## config.mk

```make
export PLATFORM = ihp-sg13g2
export DESIGN_NAME = logic_sweep_controller
export DESIGN_NICKNAME = d
export VERILOG_FILES = /design/src/rtl/logic_sweep_controller.sv
export SDC_FILE = /design/constraint.sdc
export NUM_CORES = 1
export LEC_CHECK = 0
export ABC_AREA = 1
export BUFFER_PORTS_ARGS = -buffer_cell sg13g2_buf_1
export CAP_MARGIN = 20
export CELL_PAD_IN_SITES_DETAIL_PLACEMENT = 1
export CELL_PAD_IN_SITES_GLOBAL_PLACEMENT = 1
export CORE_MARGIN = 22
export CORE_UTILIZATION = 40
export CTS_CLUSTER_DIAMETER = 30
export CTS_CLUSTER_SIZE = 4
export DETAILED_ROUTE_END_ITERATION = 7
export HOLD_SLACK_MARGIN = 0.1
export PLACE_DENSITY = 0.8
export SKIP_CTS_REPAIR_TIMING = 1
export SLEW_MARGIN = 20
export SYNTH_ARGS = -nofsm -noshare
export SYNTH_HDL_FRONTEND = slang
export SYNTH_SLANG_ARGS = --single-unit
export TNS_END_PERCENT = 20
```

## constraint.sdc

```tcl
create_clock -name clk -period 1.1 [get_ports clk]
set_clock_uncertainty 0.1 [all_clocks]
set_input_delay 0.22 -clock clk [delete_from_list [all_inputs] [get_ports clk]]
set_output_delay 0.22 -clock clk [all_outputs]
set_load 0.005 [all_outputs]
```

## src/rtl/logic_sweep_controller.sv

```systemverilog
// Exhaustive 16-vector sweep of a 4-input logic function: drives A..D,
// samples F after a settle delay and records mismatches against A&(B|C|~D).
`timescale 1ns/1ps
module logic_sweep_controller #(
    parameter int unsigned SETTLE_CYCLES = 1
) (
    input  logic        clk,
    input  logic        reset,
    input  logic        start,
    input  logic        f_in,
    output logic        a_out,
    output logic        b_out,
    output logic        c_out,
    output logic        d_out,
    output logic [3:0]  case_idx,
    output logic        busy,
    output logic        done,
    output logic [4:0]  err_count,
    output logic [15:0] fail_vec,
    output logic        pass
);

    typedef enum logic [1:0] {
        IDLE,
        DRIVE,
        CHECK,
        DONE
    } state_t;

    localparam logic [3:0] SETTLE_LAST = 4'(SETTLE_CYCLES - 1);

    state_t     state;
    logic [3:0] settle_cnt;
    logic       expected_f;

    assign expected_f = case_idx[3] & (case_idx[2] | case_idx[1] | ~case_idx[0]);

    always_ff @(posedge clk) begin
        if (reset) begin
            state      <= IDLE;
            case_idx   <= '0;
            settle_cnt <= '0;
            {a_out, b_out, c_out, d_out} <= '0;
            busy       <= 1'b0;
            done       <= 1'b0;
            err_count  <= '0;
            fail_vec   <= '0;
            pass       <= 1'b0;
        end else begin
            done <= 1'b0;
            case (state)
                IDLE: begin
                    {a_out, b_out, c_out, d_out} <= '0;
                    if (start) begin
                        case_idx   <= '0;
                        settle_cnt <= '0;
                        err_count  <= '0;
                        fail_vec   <= '0;
                        pass       <= 1'b0;
                        busy       <= 1'b1;
                        state      <= DRIVE;
                    end
                end
                DRIVE: begin
                    if (settle_cnt == SETTLE_LAST) begin
                        state <= CHECK;
                    end else begin
                        settle_cnt <= settle_cnt + 4'd1;
                    end
                end
                CHECK: begin
                    if (f_in != expected_f) begin
                        fail_vec[case_idx] <= 1'b1;
                        err_count          <= err_count + 5'd1;
                    end
                    if (case_idx != 4'd15) begin
                        case_idx   <= case_idx + 4'd1;
                        settle_cnt <= '0;
                        {a_out, b_out, c_out, d_out} <= case_idx + 4'd1;
                        state      <= DRIVE;
                    end else begin
                        // case_idx stays at 15; the function inputs are released
                        {a_out, b_out, c_out, d_out} <= '0;
                        busy  <= 1'b0;
                        state <= DONE;
                    end
                end
                DONE: begin
                    done  <= 1'b1;
                    pass  <= (err_count == 5'd0);
                    state <= IDLE;
                end
                default: state <= IDLE;
            endcase
        end
    end

endmodule

```

==> metrics.md, run 1 <==
| Metric | Value |
|---|---|
| Share of cells above drive strength 1 | `18.0%` |
| CP cell instances | `inv_4, nand2_2, nand2_2, nand2_2, nand2_2, nand3_1, buf_4, buf_2, nand3_1, nand2_1, nor2_2` |
| I/O Buffers | `35` |
| IO Pins | `36` |
| Vias after detailed routing | `1957` |
| Tot Pwr | `2.98 mW` |
| Cell Count Post-Placement | `374` |
| Final slew viol count | `0` |
| HP Start | `start` |
| Diodes inserted | `0` |
| Failing checks | `negative setup slack` |
| Post-route antenna net violation count | `0` |
| Vias in the first global route | `2099` |
| TritonCTS Buffers | `9` |
| Metal3 Usage GRT | `8.24%` |
| Synth area leaders | `dfrbpq_1 49%, nand2_1 9.7%, nand3_1 7.2%` |
| Fin crit share | `102%` |
| CP arrival | `1.14 ns` |
| Post-synth top area share | `49.0%` |
| Total gr overflow | `0` |
| CORE AREA | `9160 um2` |
| Post-synth top cells | `51 x nand2_1, 38 x dfrbpq_1, 37 x nor2_1` |
| Sum of buffers and inverters on the critical path | `3` |
| Global-route track usage on Metal4 | `0%` |
| Setup violators final | `5` |
| Htree depth | `3` |
| CP Max Fanout | `8` |
| Netlist Area Pre-Place | `3800 um2` |
| Delay-heaviest family, CP | `simple AND/OR/NAND/NOR gates` |
| Status | `finished with violations` |
| GRT Metal2 Usage | `15.7%` |
| Power Dens Cells | `614 nW/um2` |
| Worst VDD drop | `0.00359 V` |
| Pleak | `245 nW` |
| Unique masters post-synth | `22` |
| Die ar. | `20000 um2` |
| Max-fanout violation count | `0` |
| DRT Wirelength | `8010 um` |
| Post-synthesis sequential area ratio | `49.0%` |
| Reg-to-Reg Start | `case_idx[1]$_SDFFE_PP0P_` |
| Max Clk Rate | `0.888 GHz` |
| Slew @ Worst Pin | `0.158 ns` |
| Clk buf depth | `2` |
| Sequential Power Share | `67.0%` |
| WP data required | `1.12 ns` |
| Cell count after synthesis | `267` |
| Final hold vios | `0` |
| Area leader, netlist | `dfrbpq_1` |
| Setup crit end kind | `flip-flop` |
| # Taps | `0` |
| CP max stage cell | `dfrbpq_2` |
| Pint | `2.42 mW` |
| Crit path top cell by count | `nand2_2` |
| Row cnt | `25` |
| Number of synthesized register bits | `38` |
| Clk network pwr share | `20.7%` |
| Max-cap viol count | `0` |
| Setup ws final | `-0.0267 ns` |
| Psw | `0.565 mW` |
| Drt wl/cell | `20.6 um` |
| Worst skew pair latency | `0.23 ns` |
| Comb power frac | `12.3%` |
| Filler cells | `685` |
| Hold Path Class | `primary input to flip-flop` |
| Iteration-0 DRC Markers | `70` |
| NumNets Final | `392` |
| Fin cells | `388` |
| Max incr delay on CP | `0.20 ns` |
| Switching Fraction | `18.9%` |
| DR DRC count | `0` |
| Worst slew margin | `93.7%` |
| Initial core utilization | `41.5%` |
| Synth-to-layout area growth | `27.8%` |
| CP Class | `flip-flop to flip-flop` |
| Antenna violations before repair | `0` |
| RSZ-0062 raised after global routing | `yes` |
| CTS clk-pin slew, worst paths | `0.04 ns` |
| Tmin final | `1.13 ns` |
| Global-route layer with the greatest usage | `Metal2` |
| Die Width | `142 um` |
| Warnings from Yosys | `1` |
| Critical Path Source | `case_idx[1]$_SDFFE_PP0P_` |
| Die Ht | `142 um` |
| Post-detail-place hpwl | `6490 um` |
| Placer Congestion | `0.490` |
| Synthesized area per cell | `14.2 um2` |
| # clock sinks | `38` |
| Largest net degree at the start of global routing | `9` |
| Routed vias/inst | `5.04` |
| Most numerous cell in the Yosys netlist | `nand2_1` |
| Global-route wire length before repair | `12700 um` |
| Global Route Usage Sum | `5.74%` |
| Main synth FF type | `dfrbpq_1` |
| Clk root buf | `buf_4` |
| Router iterations before antenna repair | `4` |
| Startpoint types | `flip-flop` |
| CTS tree | `done` |
==> logic make-up (layout without fill, tap and decap cells) <==
family	count (synthesis)	in the layout	share of synthesized area, %
compound gates	39	39	9.35
xor+xnor	1	1	0.382
buf+inv	29	113	5.68
flops	38	38	49.0
other cells	1	38	0.191
simple gates	159	159	35.4
==> tightest hold or removal path, cell delays in order <==
cell and delay, ns:
buf_1 0.07, nand3_1 0.06, a21oi_1 0.06
==> per-stage QoR <==
step                      worst slack, ns  util (%)  TNS [ns]  cell area, um2  hold slack (ns)
after floorplan                   0.00221         -         0            4070            0.178
after global placement            -0.0316      50.6    -0.362            4640            0.183
after detailed placement          -0.0671      50.6     -1.01            4640            0.190
after CTS                         -0.0707      52.2     -1.11            4780           0.0972
after global routing               -0.106      53.0     -1.84            4860            0.107
final                             -0.0267      53.0   -0.0754            4860            0.114
==> cell usage in the layout (no fill, tap or decap) <==
master         netlist  final
nor3_2               1      1
inv_2                2      3
dfrbpq_1            38     34
nor2b_1              4      4
tiehi                1     38
nand2b_1             2      2
dlygate4sd3_1        0      1
nand3_1             30     30
o21ai_1             19     19
inv_4                2      2
nor2_1              37     34
inv_1               13     14
a21oi_1             19     19
nand2_2              7     10
nand2_1             51     48
a22oi_1              1      1
nor3_1               4      4
buf_1                8     67
buf_2                3     11
nor2_2              21     24
nand3b_1             2      2
dfrbpq_2             0      4
xnor2_1              1      1
buf_8                1      4
buf_4                0     11
==> metal layers <==
metal,wire length [um],vias up
Metal4,129,0
Metal5,0,-
Metal3,3170,25
Metal2,4710,835
Metal1,-,1097
==> final cells by class <==
class                      instances  area (um2)  share of cell area, %
sequential                        38        1870                   38.4
multi-input combinational        199        1740                   35.8
timing repair buffer              85         726                   14.9
inverter                          17         109                   2.24
clock buffer                       9         131                   2.69
tie                               38         276                   5.67
clock inverter                     2        10.9                  0.224
==> path summary, 6_finish.rpt <==
kind	endpoint	slack [ns]	cells after the start
setup / recovery	fail_vec[8]$_SDFFE_PP0P_	-0.03	11
setup reg to reg	fail_vec[8]$_SDFFE_PP0P_	-0.03	11
hold / removal	busy$_SDFFE_PP0P_	0.11	3
hold reg to reg	pass$_SDFFE_PP0P_	0.20	2
==> sequential cells by signal, summed over array words and instances, names as in the netlist <==
signal      count
b_out           1
state           2
fail_vec       16
a_out           1
err_count       5
settle_cnt      4
busy            1
pass            1
done            1
c_out           1
d_out           1
case_idx        4
==> power by group through the flow <==
stage | registers [mW] | clock network [mW] | logic (mW)
after global placement | 2.02 | 0 | 0.349
after CTS | 2.00 | 0.643 | 0.362
after floorplan | 2.02 | 0 | 0.213
after global routing | 2.00 | 0.691 | 0.414
final | 2.00 | 0.617 | 0.368
after detailed placement | 2.02 | 0 | 0.360
Power figures use the tool's default switching activity.
==> run 2: changes to the inputs <==
- PLACE_DENSITY: 0.8 -> default
- PLACE_DENSITY_LB_ADDON: default -> 0.1
==> run 2 against run 1 <==
  * First-iteration DRC count increased by 90%
  * Register-to-register slack got worse by 0.02 ns
  * Sequential cell count unchanged
  * Critical path type unchanged
  * Wire length grew 5.4%
  * Global-route usage increased by 0.36 points
  * Utilization increased by 0.83 points
  * Cell count grew 1.5%
  * Largest cell class unchanged
  * Hold slack better by 0.0023 ns
  * The run still ends with negative setup slack unresolved
==> metrics.md, run 2 (synthesis results as in run 1) <==
| Metric | Value |
|---|---|
| Placer Congestion | `0.484 (-1.3%)` |
| Cell Count Post-Placement | `378 (+1.1%)` |
| # Taps | `0 (unchanged)` |
| I/O Buffers | `35 (unchanged)` |
| Psw | `0.587 mW (+4.0%)` |
| Final slew viol count | `0 (unchanged)` |
| Power Dens Cells | `611 nW/um2 (-0.42%)` |
| Clk buf depth | `2 (unchanged)` |
| Share of cells above drive strength 1 | `17.8% (-0.27 points)` |
| Htree depth | `3 (unchanged)` |
| Total gr overflow | `0 (unchanged)` |
| # clock sinks | `38 (unchanged)` |
| Fin area | `4940 um2 (+1.6%)` |
| Post-detail-place hpwl | `6740 um (+3.9%)` |
| IO Pins | `36 (unchanged)` |
| Max FFs per register | `16 (unchanged)` |
| CP Class | `flip-flop to flip-flop` |
| Vias in the first global route | `2149 (+2.4%)` |
| Antenna violations before repair | `0 (unchanged)` |
| Final hold vios | `0 (unchanged)` |
| Diodes inserted | `0 (unchanged)` |
| Pint | `2.43 mW (+0.47%)` |
| Metal2 WL | `4980 um (+5.7%)` |
| Post-route antenna net violation count | `0 (unchanged)` |
| Routed vias/inst | `5.03 (-0.32%)` |
| DRT Wirelength | `8440 um (+5.4%)` |
| Sequential Power Share | `66.2% (-0.8 points)` |
| Failing checks | `negative setup slack` |
| CP arrival | `1.15 ns (about the same)` |
| Setup crit end kind | `flip-flop` |
| Most common cell after layout, fill and taps aside | `buf_1` |
| WP data required | `1.11 ns (about the same)` |
| Setup violators final | `22 (+17)` |
| Hold Path Class | `primary input to flip-flop` |
| Top reg by flops | `fail_vec` |
| Worst VDD drop | `0.0138 V (+280%)` |
| TritonCTS Buffers | `9 (unchanged)` |
| Synth-to-layout area growth | `29.8%` |
| Status | `finished with violations` |
| Row cnt | `25 (unchanged)` |
| Slew @ Worst Pin | `0.171 ns (+0.0126 ns)` |
| Most frequent cells in the layout | `74 x buf_1, 46 x nand2_1, 38 x tiehi` |
| Drt wl/cell | `21.4 um (+3.8%)` |
| CP Max Fanout | `6 (-2)` |
| Fin cells | `394 (+1.5%)` |
| Tmin final | `1.14 ns (+0.0169 ns)` |
| Global-route wire length before repair | `13500 um (+6.6%)` |
| Max-fanout violation count | `0 (unchanged)` |
| Filler cells | `680 (-0.73%)` |
| Global Route Usage Sum | `6.10% (+0.36 points)` |
| Clk root buf | `buf_4` |
| Comb power frac | `12.7% (+0.4 points)` |
| Clk network pwr share | `21.1% (+0.4 points)` |
| Iteration-0 DRC Markers | `133 (+90%)` |
| Regs by FF count | `fail_vec: 16 flops, err_count: 5 flops` |
| Max-cap viol count | `0 (unchanged)` |
| Vias after detailed routing | `1981 (+1.2%)` |
| Startpoint types | `flip-flop` |
| DR DRC count | `0 (unchanged)` |
| CTS tree | `done` |
| Multi-input logic area | `1740 um2 (unchanged)` |
| Die ar. | `20000 um2 (unchanged)` |
| Worst slew margin | `93.2% (-0.50 points)` |
| Fin crit share | `104% (+1.5 points)` |
| RSZ-0062 raised after global routing | `yes` |
| Post-placement cell area | `4670 um2 (+0.59%)` |
| Switching Fraction | `19.5% (+0.54 points)` |
| Die Width | `142 um (unchanged)` |
| Router iterations before antenna repair | `4 (unchanged)` |
| Metal3 Wirelength | `3370 um (+6.4%)` |
| CORE AREA | `9160 um2 (unchanged)` |
| Storage element area | `1870 um2 (about the same)` |
| Largest net degree at the start of global routing | `9 (unchanged)` |
| DR WL Metal4 | `86 um (-33%)` |
| CTS clk-pin slew, worst paths | `0.05 ns (about the same)` |
| NumNets Final | `398 (+1.5%)` |
| Initial core utilization | `41.5% (unchanged)` |
| Die Ht | `142 um (unchanged)` |
| Setup ws final | `-0.0436 ns (-0.0169 ns)` |
| Max Clk Rate | `0.874 GHz (-1.5%)` |
| Worst skew pair latency | `0.23 ns (about the same)` |
| Pleak | `244 nW (-0.14%)` |
==> run 2: changes by cell type in the layout (fill, tap and decap cells not counted), sizes merged <==
| cell | previous run | this run |
|---|---|---|
| dlygate4sd3 | 1 | 0 |
| buf | 93 | 100 |
==> run 2: area by class of cell <==
class / count / area share (%)
flip-flops and latches: 38 / 37.8
repair buffers: 91 / 16.2
clock buffers: 9 / 2.65
multi-input cells: 199 / 35.2
clock inverters: 2 / 0.221
tie cells: 38 / 5.59
inverters: 17 / 2.24
==> run 2: final timing paths <==
check / start / endpoint / cells past startpoint / slack, ns
worst max-delay path: case_idx[1]$_SDFFE_PP0P_ / fail_vec[5]$_SDFFE_PP0P_ / 11 / -0.04
worst min-delay path: reset / done$_SDFF_PP0_ / 2 / 0.12
worst max register to register: case_idx[1]$_SDFFE_PP0P_ / fail_vec[5]$_SDFFE_PP0P_ / 11 / -0.04
worst min register to register: fail_vec[15]$_SDFFE_PP0P_ / fail_vec[15]$_SDFFE_PP0P_ / 2 / 0.19
==> run 2: critical path: stages (launching register included) <==
cell and delay, ns:
dfrbpq_2 0.20, inv_4 0.03, nand2_2 0.05, nand2_2 0.04, nand3_1 0.09, nand3_1 0.09
buf_1 0.09, nand2_2 0.07, inv_4 0.06, buf_1 0.10, nor2_1 0.04, nor2_1 0.05
==> run 2: power by group through the flow <==
stage	clock network (mW)	registers (mW)	logic [mW]
floorplan	0	2.02	0.213
global placement	0	2.02	0.357
detailed placement	0	2.02	0.365
CTS	0.663	2.00	0.367
global route	0.711	2.00	0.434
finish	0.637	2.00	0.383
==> run 2: layer usage <==
metal	track usage [%]	share of wire [%]	vias up
Metal1	-	-	1107
Metal2	16.9	59	862
Metal3	8.56	40	12
Metal4	0	1.0	0
Metal5	0	0	-
==> run 2: through the flow <==
stage	hold WS (ns)	total power, mW	TNS [ns]	utilization (%)	setup slack [ns]
after global routing	0.123	3.15	-2.85	53.9	-0.131
after floorplan	0.178	2.23	0	-	0.00221
after detailed placement	0.183	2.39	-1.22	50.9	-0.0754
after global placement	0.180	2.38	-0.418	50.9	-0.0381
after CTS	0.114	3.03	-1.73	52.5	-0.106
final	0.116	3.02	-0.517	53.9	-0.0436
